===== src/rtl/mult_pkg.sv =====
// mult_pkg: shared state encoding and datapath widths for the multiplier sequencer.
package mult_pkg;
    localparam int OP_W = 4;
    localparam int PROD_W = 8;
    typedef enum logic [2:0] {RST_MUL, IDLE, ISSUE, WAIT_RISE, WAIT_FALL, SETTLE, CAPTURE, OUT} state_e;
endpackage


===== src/rtl/sync_bit.sv =====
// sync_bit: STAGES-deep flop chain bringing an asynchronous level into the clk domain.
module sync_bit #(
    parameter int STAGES = 2
) (
    input  logic clk,
    input  logic rst,
    input  logic d,
    output logic q
);
    logic [STAGES-1:0] sr_q, sr_d;
    always_comb sr_d = {sr_q[STAGES-2:0], d};
    always_ff @(posedge clk or posedge rst) begin
        if (rst) sr_q <= '0;
        else     sr_q <= sr_d;
    end
    assign q = sr_q[STAGES-1];
endmodule


===== src/rtl/mult_op_sequencer.sv =====
// mult_op_sequencer: valid/ready front end for the self-timed 4x4 multiplier with per-phase timeout.
// Define MULT_SEQ_ACC_EN to add the 16-bit product accumulator (acc_clr / out_acc).
module mult_op_sequencer
    import mult_pkg::*;
#(
    parameter int TIMEOUT_CYC = 64,
    parameter int SYNC_STAGES = 2
) (
    input  logic              clk,
    input  logic              reset,
    input  logic              in_valid,
    output logic              in_ready,
    input  logic [OP_W-1:0]   in_a,
    input  logic [OP_W-1:0]   in_b,
`ifdef MULT_SEQ_ACC_EN
    input  logic              acc_clr,
    output logic [15:0]       out_acc,
`endif
    output logic              mul_reset,
    output logic              mul_start,
    output logic [OP_W-1:0]   mul_a,
    output logic [OP_W-1:0]   mul_b,
    input  logic              mul_finish,
    input  logic [PROD_W-1:0] mul_o,
    output logic              out_valid,
    input  logic              out_ready,
    output logic [PROD_W-1:0] out_prod,
    output logic              out_err,
    output logic              busy
);
    localparam int TW = $clog2(TIMEOUT_CYC + 1);

    state_e            state_q, state_d;
    logic [TW-1:0]     timer_q, timer_d;
    logic [OP_W-1:0]   a_q, a_d, b_q, b_d;
    logic [PROD_W-1:0] prod_q, prod_d;
    logic              err_q, err_d, start_q, start_d, mreset_q, mreset_d, busy_q, busy_d;
    logic              fin_s, tmo;
`ifdef MULT_SEQ_ACC_EN
    logic [15:0]       acc_q, acc_d;
`endif

    sync_bit #(.STAGES(SYNC_STAGES)) u_sync (
        .clk(clk),
        .rst(reset),
        .d  (mul_finish),
        .q  (fin_s)
    );

    assign tmo = timer_q == TW'(TIMEOUT_CYC - 1);

    always_comb begin
        state_d = state_q;
        timer_d = timer_q;
        a_d     = a_q;
        b_d     = b_q;
        prod_d  = prod_q;
        err_d   = err_q;
`ifdef MULT_SEQ_ACC_EN
        acc_d   = acc_q;
`endif
        case (state_q)
            RST_MUL: state_d = err_q ? OUT : IDLE;
            IDLE: if (in_valid) begin
                state_d = ISSUE;
                a_d     = in_a;
                b_d     = in_b;
                timer_d = '0;
`ifdef MULT_SEQ_ACC_EN
                if (acc_clr) acc_d = '0;
`endif
            end
            ISSUE: begin
                state_d = WAIT_RISE;
                timer_d = '0;
            end
            WAIT_RISE: if (fin_s) begin
                state_d = WAIT_FALL;
                timer_d = '0;
            end else if (tmo) begin
                state_d = RST_MUL;
                prod_d  = '0;
                err_d   = 1'b1;
            end else timer_d = timer_q + 1'b1;
            // product register only settles once finish has fallen
            WAIT_FALL: if (!fin_s) state_d = SETTLE;
            else if (tmo) begin
                state_d = RST_MUL;
                prod_d  = '0;
                err_d   = 1'b1;
            end else timer_d = timer_q + 1'b1;
            SETTLE: state_d = CAPTURE;
            CAPTURE: begin
                state_d = OUT;
                prod_d  = mul_o;
                err_d   = 1'b0;
`ifdef MULT_SEQ_ACC_EN
                acc_d   = acc_q + 16'(mul_o);
`endif
            end
            OUT: if (out_ready) begin
                state_d = IDLE;
                err_d   = 1'b0;
            end
            default: state_d = RST_MUL;
        endcase
        start_d  = state_d == ISSUE || state_d == WAIT_RISE;
        mreset_d = state_d == RST_MUL;
        busy_d   = state_d != IDLE;
    end

    always_ff @(posedge clk or posedge reset) begin
        if (reset) begin
            state_q  <= RST_MUL;
            timer_q  <= '0;
            a_q      <= '0;
            b_q      <= '0;
            prod_q   <= '0;
            err_q    <= 1'b0;
            start_q  <= 1'b0;
            mreset_q <= 1'b1;
            busy_q   <= 1'b0;
`ifdef MULT_SEQ_ACC_EN
            acc_q    <= '0;
`endif
        end else begin
            state_q  <= state_d;
            timer_q  <= timer_d;
            a_q      <= a_d;
            b_q      <= b_d;
            prod_q   <= prod_d;
            err_q    <= err_d;
            start_q  <= start_d;
            mreset_q <= mreset_d;
            busy_q   <= busy_d;
`ifdef MULT_SEQ_ACC_EN
            acc_q    <= acc_d;
`endif
        end
    end

    assign in_ready  = state_q == IDLE;
    assign out_valid = state_q == OUT;
    assign mul_reset = mreset_q;
    assign mul_start = start_q;
    assign mul_a     = a_q;
    assign mul_b     = b_q;
    assign out_prod  = prod_q;
    assign out_err   = err_q;
    assign busy      = busy_q;
`ifdef MULT_SEQ_ACC_EN
    assign out_acc   = acc_q;
`endif
endmodule


===== config.mk =====
export PLATFORM = asap7
export DESIGN_NAME = mult_op_sequencer
export DESIGN_NICKNAME = d
export VERILOG_FILES = /design/src/rtl/mult_pkg.sv /design/src/rtl/sync_bit.sv /design/src/rtl/mult_op_sequencer.sv
export SDC_FILE = /design/constraint.sdc
export NUM_CORES = 1
export LEC_CHECK = 0
export ABC_CLOCK_PERIOD_IN_PS = 790
export BUFFER_PORTS_ARGS = -buffer_cell BUFx2_ASAP7_75t_R
export CAP_MARGIN = 5
export CORE_MARGIN = 1
export CORE_UTILIZATION = 36
export CORNER = WC
export CTS_CLUSTER_DIAMETER = 10
export DETAILED_ROUTE_END_ITERATION = 10
export PLACE_DENSITY = 0.66
export SYNTH_ARGS = -nofsm -noshare
export SYNTH_HDL_FRONTEND = slang
export SYNTH_SLANG_ARGS = --single-unit

===== constraint.sdc =====
# times in ps, capacitances in fF
create_clock -name clk -period 790 [get_ports clk]
set_input_delay 0 -clock clk [delete_from_list [all_inputs] [get_ports clk]]
set_output_delay 0 -clock clk [all_outputs]
set_load 1 [all_outputs]

Yosys cells after proc, flatten, opt, wreduce, memory -nomap -nowiden

Index checks and enable logic that the tools add are counted.

Register bits after elaboration: 32
Input port bits: 21
Output and inout bits: 22

Add/subtract/negate cells: 1
Eq/ne operators: 15
Muxes and demuxes: 21
Reductions and logical operators: 10

Operators with widths:

| cell                | number |
|---|---|
| $mux 7              | 4 |
| $pmux 7 s4          | 1 |
| $mux 8              | 3 |
| $pmux 3 s8          | 1 |
| $pmux 8 s3          | 1 |
| $mux 3              | 6 |
| $eq 3x2->1 const B  | 4 |
| $eq 3x3->1 const B  | 4 |
| $reduce_bool 4->1   | 2 |
| $add 7x1->7 const B | 1 |
| $eq 7x6->1 const B  | 1 |
| $logic_not 3->1     | 2 |
| $reduce_and 3->1    | 2 |
| $mux 1              | 4 |
| $ne 2x1->1 const B  | 2 |
| $ne 2x2->1 const B  | 2 |
| $pmux 1 s4          | 1 |
| $reduce_and 4->1    | 1 |
| $eq 3x1->1 const B  | 1 |
| $ne 3x1->1 const B  | 1 |
| $reduce_bool 3->1   | 1 |
| $reduce_and 2->1    | 1 |
| $logic_or 1x1->1    | 1 |

Longest topological paths before layout

Gate-level depths: netlist of run 1.

Word-level depth: 6
Mapped depth: 6

By module

From an unflattened synthesis of run 1, not the netlist that was laid out.

Cells, all modules: 179
Area total of the unflattened synthesis: 24.596 µm²

Modules (own cells, without submodules):

| module            | instances | cells an instance | area each (µm²) | seq. area each (µm²) |
|---|---|---|---|---|
| mult_op_sequencer | 1         | 173               | 23.576          | 11.372 |
| sync_bit          | 1         | 6                 | 1.021           | 0.758 |

Worst setup path after synthesis of run 1

Ideal clock, no wire load.

Kind: reg2reg
Start: register timer_q[0]
End: register prod_q[0], in the netlist out_prod[0]
Arrival: 456.1 ps
Slack: 323.0 ps
Cell stages (with the launch flop): 7
Path buffers: 1
Clock period less this slack: 467.0 ps
Cells stage by stage: DFFASRHQNx1 -> OR4x1 -> OR4x1 -> OA21x2 -> OR3x1 -> AO32x1 -> BUFx3

Cells in the longest elaborated chain, start to end: 4
Elaborated cells between the ends (all ways): 5

RTL lines:

| element                   | line                     | source |
|---|---|---|
| start: declaration        | mult_op_sequencer.sv:34  | `logic [TW-1:0] timer_q, timer_d;` |
| start signal: assignment  | mult_op_sequencer.sv:128 | `timer_q <= timer_d;` |
| $eq 7x6->1 *              | mult_op_sequencer.sv:50  | `assign tmo = timer_q == TW'(TIMEOUT_CYC - 1);` |
| $mux 8 *                  | n/a                      |  |
| $mux 8 (on tied branches) | n/a                      |  |
| $pmux 8 s3 *              | n/a                      |  |
| end signal: assignment    | mult_op_sequencer.sv:131 | `prod_q <= prod_d;` |
| end: declaration          | mult_op_sequencer.sv:36  | `logic [PROD_W-1:0] prod_q, prod_d;` |

Mark *: on every way between the ends. The rest lies on a longest branch, timed or not. The select of a mux whose other input is x is not followed.
A chain may end at the register's enable or synchronous reset.

Worst setup path in the final report of run 1

Start: register state_q[2]
End: register mreset_q, in the netlist mul_reset

Cells in the longest elaborated chain, start to end: 4
Elaborated cells between the ends (all ways): 15

RTL lines:

| element                   | line                                             | source |
|---|---|---|
| start: declaration        | mult_op_sequencer.sv:33                          | `state_e state_q, state_d;` |
| start signal: assignment  | mult_op_sequencer.sv:127                         | `state_q <= state_d;` |
| $mux 3                    | mult_op_sequencer.sv:80, mult_op_sequencer.sv:87 |  |
| $mux 3 (on tied branches) | mult_op_sequencer.sv:86, mult_op_sequencer.sv:77 |  |
| $pmux 3 s8 *              | mult_op_sequencer.sv:62                          | `case (state_q)` |
| $logic_not 3->1 *         | mult_op_sequencer.sv:108                         | `mreset_d = state_d == RST_MUL;` |
| via mreset_d              | mult_op_sequencer.sv:37                          | `logic err_q, err_d, start_q, start_d, mreset_q, mreset_d, busy_q, busy_d;` |
| end signal: assignment    | mult_op_sequencer.sv:134                         | `mreset_q <= mreset_d;` |
| end: declaration          | mult_op_sequencer.sv:37                          |  |

The timed path passes the listed nets; every way through them passes the cells marked *.

==> impl_metrics.tcl, run 1 <==
set metrics [dict create \
    status "finished clean" \
    vias 1973 \
    synth_area_per_cell_um2 0.137 \
    numPortBuffers 42 \
    syn_to_final_growth_pct 38.0 \
    hold_path.class "input pin to flip-flop" \
    worstMarginPinSlew_ps 213 \
    critPathMaxFanout 17 \
    cts_sinks 32 \
    clock_path_buffers 2 \
    wl_per_cell_um 1.37 \
    start_util_pct 36.9 \
    max-slew-margin-rel_pct 33.5 \
    grt_max_degree 33 \
    worstSetupStartpoint "state_q[2]" \
    synthCells 178 \
    core_um2 66.0 \
    p_leak_nw 307 \
    grt_pass1_wl_um 805 \
    clock_skew_ps 6.13 \
    r2r_start "state_q[2]" \
    cp.required_ps 836 \
    ant_nets 0 \
    critPathArrivalTime_ps 567 \
    die_w_um 10.2 \
    r2r_cells 5 \
    firstDrtPassIters 2 \
    syn_area_um2 24.4 \
    grt-ovfl-total 0 \
    rr_endpoint "mul_reset" \
    ys_seq_elements 32 \
    cts_setup_buffers 0 \
    criticalPathCategory "flip-flop to flip-flop" \
    crit_path_end_kind "flip-flop" \
    final_max_slew_viol_count 0 \
    final_nets 313 \
    tns_ps 0 \
    wl_um 482 \
    cts-root-buf "BUFx2" \
    ctsResizeCount 0 \
    place_congestion 0.530 \
    final_common_cell "BUFx2" \
    ys_seq_area_share_pct 49.7 \
    cap_violations 0 \
    rsz0062_at_grt "no" \
    dp_hpwl_um 345 \
    finalHoldViolCount 0 \
    grtUsageTotal_pct 6.13 \
    die-area_um2 105 \
    p_per_area_nw_per_um2 5280 \
    crit_path_end "mul_reset" \
    r2r_setup_slack_ps 269 \
    pin_count 43 \
    vdd.ir_drop.worst_v 0.00128 \
    synth_cell_types 23 \
    fin_area_um2 33.7 \
    layout_min_cycle_time_ps 521 \
    max_freq_mhz 1920 \
    layout_common_cells "95 x BUFx2, 35 x INVx1, 32 x DFFASRHQNx1, 32 x TIEHIx1, 20 x OA21x2" \
    numCtsBuffers 5 \
    drc 0 \
    dr.first_iter.drc_count 55 \
    num-fill-cells 350 \
    cts.htree.levels 2 \
    setup-violations-final 0 \
    cts_tree "done" \
    min_from "mul_o[1]" \
    finalCritPeriodShare_pct 66.0 \
    ys_warn_count 1 \
    drive_gt1_share_pct 43.5 \
    whs_ps 2.60 \
    fp-row-count 30 \
    clk_pin_slew_ps 43 \
    grt_pass1_vias 1923 \
    clk-insertion-delay-late_ps 73 \
    antenna_cells 0 \
    vias_per_cell 5.61 \
    die_h_um 10.2 \
    worst_setup_path_start_kind "flip-flop" \
    placed_area_um2 29.4 \
    hold_buffers 44 \
]
-- cell usage after synthesis --
library cell,instances,area [um2]
OA21x2,20,2.04
NOR2x1,7,0.612
AO22x1,2,0.262
OR2x2,2,0.175
OA211x2,3,0.350
AO21x1,14,1.22
INVx1,36,1.57
NAND2x1,12,1.05
AOI221x1,1,0.204
AOI22x1,1,0.146
OAI21x1,1,0.117
TIEHIx1,1,0.0437
DFFASRHQNx1,32,12.1
BUFx2,6,0.437
AOI21x1,3,0.350
AO221x1,1,0.146
OA22x2,1,0.146
BUFx3,8,0.700
OR4x1,2,0.204
AO32x1,10,1.17
OR3x1,7,0.612
AND3x1,5,0.437
AND2x2,3,0.262
-- registers in the layout, indices dropped and copies added (netlist names) --
signal       flops
out_prod         8
timer_q          7
mul_a            4
mul_b            4
state_q          3
u_sync.sr_q      2
busy             1
mul_reset        1
mul_start        1
out_err          1
-- power breakdown --
| group | switching [mW] | internal [mW] |
|---|---|---|
| Combinational | 0.0404 | 0.0489 |
| Clock | 0.0116 | 0.0117 |
| Sequential | 0.0128 | 0.0520 |
| Total | 0.0649 | 0.113 |
-- worst min-delay path by stage --
stage	cells past startpoint	to
after detailed placement	1	u_sync.sr_q[0]
final	4	out_prod[1]
after global routing	4	out_prod[1]
after global placement	1	u_sync.sr_q[0]
after floorplan	0	u_sync.sr_q[0]
after CTS	4	out_prod[7]
-- stage by stage --
step,utilization [%],std cells,setup WS (ps),power [mW]
after floorplan,-,209,323,0.138
after global placement,44.6,297,281,0.148
after detailed placement,44.6,297,275,0.149
after CTS,50.5,348,267,0.178
after global routing,50.9,352,252,0.185
final,50.9,352,269,0.178
-- critical path: stages (launching register included) --
cell and delay [ps]:
DFFASRHQNx1 162, NAND2x1 60, OR3x1 121, OA211x2 80, OA21x2 36, AND3x1 35
-- layer usage --
layer  up-vias  routed length [um]  track usage [%]
M1         781                   -                -
M2        1074                 182             12.5
M3          92                 229             12.1
M4          26                  48             2.92
M5           0                  21             2.59
M6           0                   0                0
M7           -                   0                0
-- cells by family (layout without fill, tap and decap cells) --
group,Yosys count,after routing,share of synthesized area (%)
other cells,1,32,0.179
flops,32,32,49.7
compound gates,57,57,25.2
simple gates,38,38,13.7
buf+inv,50,133,11.1
-- layout make-up --
class,count,area [um2],share of cell area (%)
inverters,36,1.59,4.72
well taps,60,1.75,5.20
tie cells,32,1.40,4.16
flip-flops and latches,32,12.1,36.0
multi-input cells,95,9.51,28.2
clock buffers,7,0.714,2.12
repair buffers,90,6.56,19.5
(Power assumes the default switching activity.)
==> run 2: changes to the inputs <==
--- a/config.mk
+++ b/config.mk
@@ -5,7 +5,7 @@
 export SDC_FILE = /design/constraint.sdc
 export NUM_CORES = 1
 export LEC_CHECK = 0
-export ABC_CLOCK_PERIOD_IN_PS = 790
+export ABC_CLOCK_PERIOD_IN_PS = 520
 export BUFFER_PORTS_ARGS = -buffer_cell BUFx2_ASAP7_75t_R
 export CAP_MARGIN = 5
 export CORE_MARGIN = 1
==> constraint.sdc (replaced) <==
# times in ps, capacitances in fF
create_clock -name clk -period 520 [get_ports clk]
set_input_delay 0 -clock clk [delete_from_list [all_inputs] [get_ports clk]]
set_output_delay 0 -clock clk [all_outputs]
set_load 1 [all_outputs]
==> run 2 against run 1 <==
  * Combinational power increased by 64%
  * Critical path depth grew 1
  * Via count increased by 0.71%
  * Final cell count increased by 1.4%
  * Flip-flop and latch count did not move
  * Non-clock buffer count increased by 5
  * Routed wire length rose by 2.9%
  * Clock skew grew 0.65 ps
  * Die area stayed put
  * Fmax increased by 5.9%
  * Largest power group unchanged
==> impl_metrics.tcl, run 2 (synthesis results as in run 1) <==
set metrics [dict create \
    p_clk_share_pct 12.9 \
    layout_min_cycle_time_ps 492 \
    critPathSlowestCell "DFFASRHQNx1" \
    die_w_um 10.2 \
    criticalPathCategory "flip-flop to flip-flop" \
    gr-max-usage-layer "M3" \
    max-slew-margin-rel_pct 34.0 \
    ctsResizeCount 0 \
    cts.htree.levels 2 \
    critPathMaxFanout 8 \
    numCtsBuffers 5 \
    grtUsageTotal_pct 6.21 \
    cts_sinks 32 \
    p_seq_share_pct 33.6 \
    numPortBuffers 42 \
    p_int_uw 174 \
    tns_ps 0 \
    final_nets 318 \
    critPathMaxStageDelay_ps 117 \
    cap_violations 0 \
    drive_gt1_share_pct 44.4 \
    vdd.ir_drop.worst_v 0.00211 \
    ant_nets 0 \
    final_common_cell "BUFx2" \
    m4_usage_pct 3.04 \
    core_um2 66.0 \
    finalCritPeriodShare_pct 94.6 \
    rsz0062_at_grt "no" \
    num-fill-cells 358 \
    clock_skew_ps 6.78 \
    critPathArrivalTime_ps 564 \
    vias 1987 \
    pin_count 43 \
    dr_wl_m4_um 51 \
    worst_setup_path_start_kind "flip-flop" \
    crit_path_end_kind "flip-flop" \
    worstMarginPinSlew_ps 211 \
    p_switching_uw 101 \
    multi_input_area_um2 9.51 \
    place_congestion 0.532 \
    clock_path_buffers 2 \
    wl_um 496 \
    p_leak_nw 313 \
    firstDrtPassIters 3 \
    register_area_um2 12.1 \
    fp-row-count 30 \
    die-area_um2 105 \
    grt_pass1_wl_um 801 \
    die_h_um 10.2 \
    grt-ovfl-total 0 \
    use_m3_pct 12.8 \
    vias_per_cell 5.57 \
    wl_m3_um 240 \
    crit_top_cell "OR4x1" \
    clk_pin_slew_ps 44 \
    pwr-share-comb_pct 53.5 \
    grt_pass1_vias 1898 \
    cp_cell_sequence "OR4x1 > OR4x1 > OA21x2 > OR3x1 > AO32x1 > BUFx2" \
    grtUsagem2_pct 11.7 \
    wl_m2_um 175 \
    final_max_slew_viol_count 0 \
    max_freq_mhz 2030 \
    drc 0 \
    whs_ps 4.92 \
    hold_path.class "input pin to flip-flop" \
    cts_tree "done" \
    p_per_area_nw_per_um2 8090 \
    antenna_cells 0 \
    dp_hpwl_um 349 \
    cp.required_ps 592 \
    start_util_pct 36.9 \
    clk-insertion-delay-late_ps 74 \
    layout_common_cells "100 x BUFx2, 35 x INVx1, 32 x DFFASRHQNx1, 32 x TIEHIx1, 20 x OA21x2" \
    dr.first_iter.drc_count 44 \
    setup-violations-final 0 \
    grt_max_degree 33 \
    cts-root-buf "BUFx2" \
    status "finished clean" \
    syn_to_final_growth_pct 39.5 \
    largest_reg_flops 8 \
    wl_per_cell_um 1.39 \
    finalHoldViolCount 0 \
    swShare_pct 36.6 \
]
==> run 2: final timing paths <==
| check | startpoint | to | slack (ps) | cells past startpoint |
|---|---|---|---|---|
| min reg2reg | u_sync.sr_q[0] | u_sync.sr_q[1] | 67 | 1 |
| min in group asynchronous | reset | out_prod[7] | 23 | 4 |
| min | in_b[1] | mul_b[1] | 5 | 4 |
| max in group asynchronous | reset | mul_reset | 393 | 4 |
| max | timer_q[1] | out_prod[1] | 28 | 6 |
| max reg2reg | timer_q[1] | out_prod[1] | 28 | 6 |
==> run 2: per-stage QoR <==
stage / cells / area (um2) / setup WS, ps / utilization (%) / power [mW]
floorplan: 209 / 25.7 / 53.0 / - / 0.210
global placement: 302 / 29.8 / 70.0 / 45.1 / 0.228
detailed placement: 302 / 29.8 / 61.3 / 45.1 / 0.229
CTS: 355 / 33.9 / 30.1 / 51.3 / 0.275
global route: 357 / 34.0 / 17.5 / 51.5 / 0.286
finish: 357 / 34.0 / 27.9 / 51.5 / 0.275
==> run 2: layout make-up <==
class / count / share of cell area, %
sequential: 32 / 35.7
multi-input combinational: 95 / 27.9
timing repair buffer: 95 / 20.4
tap: 60 / 5.14
inverter: 36 / 4.67
tie: 32 / 4.11
clock buffer: 7 / 2.10
==> run 2: repair_timing <==
action / in CTS / in global routing
setup buffers: 0 / 0
endpoints found under the hold margin: 51 / 2
hold buffers: 46 / 2
==> run 2: routing by layer <==
| metal | vias to the layer above | part of all wire, % |
|---|---|---|
| M4 | 26 | 10 |
| M6 | 0 | 0 |
| M5 | 0 | 5.6 |
| M2 | 1061 | 35 |
| M1 | 791 | - |
| M3 | 109 | 48 |
| M7 | - | 0 |
==> run 2: power by group through the flow <==
stage | sequential (mW) | combinational [mW] | clock (mW)
after floorplan | 0.0909 | 0.119 | 0
after global placement | 0.0935 | 0.135 | 0
after detailed placement | 0.0937 | 0.136 | 0
after CTS | 0.0924 | 0.147 | 0.0362
after global routing | 0.0937 | 0.155 | 0.0375
final | 0.0924 | 0.147 | 0.0356
==> run 2: critical path: cells and delay by family (launching register included) <==
kind,cells,cell delay [ps]
simple gates,3,241
buf+inv,1,30
compound gates,2,103
flops,1,117
==> run 3: changes to the inputs <==
--- a/config.mk
+++ b/config.mk
@@ -5,7 +5,7 @@
 export SDC_FILE = /design/constraint.sdc
 export NUM_CORES = 1
 export LEC_CHECK = 0
-export ABC_CLOCK_PERIOD_IN_PS = 520
+export ABC_CLOCK_PERIOD_IN_PS = 500
 export BUFFER_PORTS_ARGS = -buffer_cell BUFx2_ASAP7_75t_R
 export CAP_MARGIN = 5
 export CORE_MARGIN = 1
==> constraint.sdc (replaced) <==
# times in ps, capacitances in fF
create_clock -name clk -period 500 [get_ports clk]
set_input_delay 0 -clock clk [delete_from_list [all_inputs] [get_ports clk]]
set_output_delay 0 -clock clk [all_outputs]
set_load 1 [all_outputs]
==> run 3 against run 2 <==
  * Routed wire length is 2.6% lower
  * Die area is the same
  * Flip-flop and latch count unchanged
  * Combinational power up 6%
  * Via count is 1.9% higher
  * Critical path depth is the same
  * Sequential power is 2.8% higher
  * Fmax is 0.94% higher
  * Final cell count grew 1.7%
  * Largest power group unchanged
  * Highest routed layer unchanged
==> impl_metrics.tcl, run 3 (synthesis results as in run 1) <==
set metrics [dict create \
    status "finished clean" \
    die-area_um2 105 \
    grtUsageTotal_pct 6.13 \
    p_seq_share_pct 33.4 \
    dp_hpwl_um 351 \
    cp.required_ps 571 \
    final_cells 363 \
    clock_path_buffers 2 \
    vias_per_cell 5.58 \
    wl_um 483 \
    min_path_cells 4 \
    critPathArrivalTime_ps 559 \
    ant_nets 0 \
    crit_top_cell "OR4x1" \
    multi_input_area_um2 9.51 \
    p_per_area_nw_per_um2 8290 \
    clk_pin_slew_ps 44 \
    max-slew-margin-rel_pct 35.4 \
    critPathSlowestCell "DFFASRHQNx1" \
    criticalPathCategory "flip-flop to flip-flop" \
    syn_to_final_growth_pct 40.9 \
    register_area_um2 12.1 \
    cp_cell_sequence "OR4x1 > OR4x1 > OA21x2 > OR3x1 > AO32x1 > BUFx2" \
    vias 2024 \
    ctsResizeCount 0 \
    start_util_pct 36.9 \
    finalHoldViolCount 0 \
    grt_pass1_vias 1926 \
    final_max_slew_viol_count 0 \
    post-place-ws_ps 40.3 \
    final_nets 324 \
    dr.first_iter.drc_count 22 \
    p_clk_share_pct 12.0 \
    critPathMaxFanout 8 \
    crit_path_end_kind "flip-flop" \
    worstMarginPinSlew_ps 207 \
    cts-root-buf "BUFx2" \
    numCtsBuffers 5 \
    wl_per_cell_um 1.33 \
    placed_area_um2 29.9 \
    fin_area_um2 34.4 \
    layout_common_cells "107 x BUFx2, 35 x INVx1, 32 x DFFASRHQNx1, 32 x TIEHIx1, 20 x OA21x2" \
    dp.cells 303 \
    r2r_cells 6 \
    die_h_um 10.2 \
    cp_num_cells 6 \
    drive_gt1_share_pct 45.5 \
    final.setup.worst_slack_ps 12.5 \
    numPortBuffers 42 \
    largest_reg_flops 8 \
    layout_min_cycle_time_ps 487 \
    die_w_um 10.2 \
    num-fill-cells 355 \
    firstDrtPassIters 3 \
    p_leak_nw 318 \
    cts.htree.levels 2 \
    p_switching_uw 104 \
    cts_sinks 32 \
    grt_max_degree 33 \
    worstPathBufferInverterCount 1 \
    vdd.ir_drop.worst_v 0.00182 \
    cts_tree "done" \
    grt_pass1_wl_um 801 \
    cap_violations 0 \
    swShare_pct 36.4 \
    crit_family "simple AND/OR/NAND/NOR gates" \
    clock_skew_ps 6.63 \
    worst_setup_path_start_kind "flip-flop" \
    p_int_uw 181 \
    setup-violations-final 0 \
    pin_count 43 \
    core_um2 66.0 \
    place_congestion 0.535 \
    tns_ps 0 \
    critPathMaxStageDelay_ps 112 \
    max_freq_mhz 2050 \
    whs_ps 5.16 \
    fp-row-count 30 \
    antenna_cells 0 \
    grt-ovfl-total 0 \
    clk-insertion-delay-late_ps 73 \
    pwr-share-comb_pct 54.7 \
    rsz0062_at_grt "no" \
    finalCritPeriodShare_pct 97.5 \
    hold_path.class "input pin to flip-flop" \
    drc 0 \
    final_common_cell "BUFx2" \
]
[run 3: power by group through the flow]
stage               Combinational [mW]  Clock [mW]  Sequential, mW
floorplan                        0.124           0          0.0946
global placement                 0.142           0          0.0966
detailed placement               0.143           0          0.0968
CTS                              0.155      0.0350          0.0954
global route                     0.164      0.0366          0.0966
finish                           0.156      0.0342          0.0950
[run 3: final timing paths]
path / end / start / slack, ps
worst max-delay path: out_prod[0] / timer_q[1] / 13
worst min-delay path: mul_a[0] / in_a[0] / 5
worst max register to register: out_prod[0] / timer_q[1] / 13
worst min register to register: u_sync.sr_q[1] / u_sync.sr_q[0] / 67
max in group asynchronous: mul_reset / reset / 375
min in group asynchronous: state_q[1] / reset / 23
[run 3: final cells by class]
cell class	count	share of cell area [%]
Tap cell	60	5.09
Multi-Input combinational cell	95	27.7
Timing Repair Buffer	101	21.4
Clock buffer	7	1.87
Tie cell	32	4.07
Inverter	36	4.62
Sequential cell	32	35.3
[run 3: worst reg2reg max path, delay by kind of cell (launching register included)]
kind            cells  stage delay (ps)
simple gates        3              241
flops               1              112
compound gates      2              104
buf+inv             1               30
[run 3: what timing repair did]
item / in CTS / in global routing
setup buffers: 0 / 1
endpoints found under the hold margin: 52 / 5
setup endpoints to repair: 0 / 7
hold buffers: 47 / 5
[run 3: stage by stage]
step | util (%) | total power [mW]
after detailed placement | 45.2 | 0.240
after CTS | 51.4 | 0.285
after global placement | 45.2 | 0.238
after global routing | 52.1 | 0.297
final | 52.1 | 0.285
after floorplan | - | 0.218
[run 3: metal layers]
layer	GRT usage [%]	routed length, um	vias up
M7	0	0	-
M4	2.92	45	25
M3	12.4	236	104
M1	-	-	803
M2	12.0	176	1092
M5	2.79	24	0
M6	0	0	0
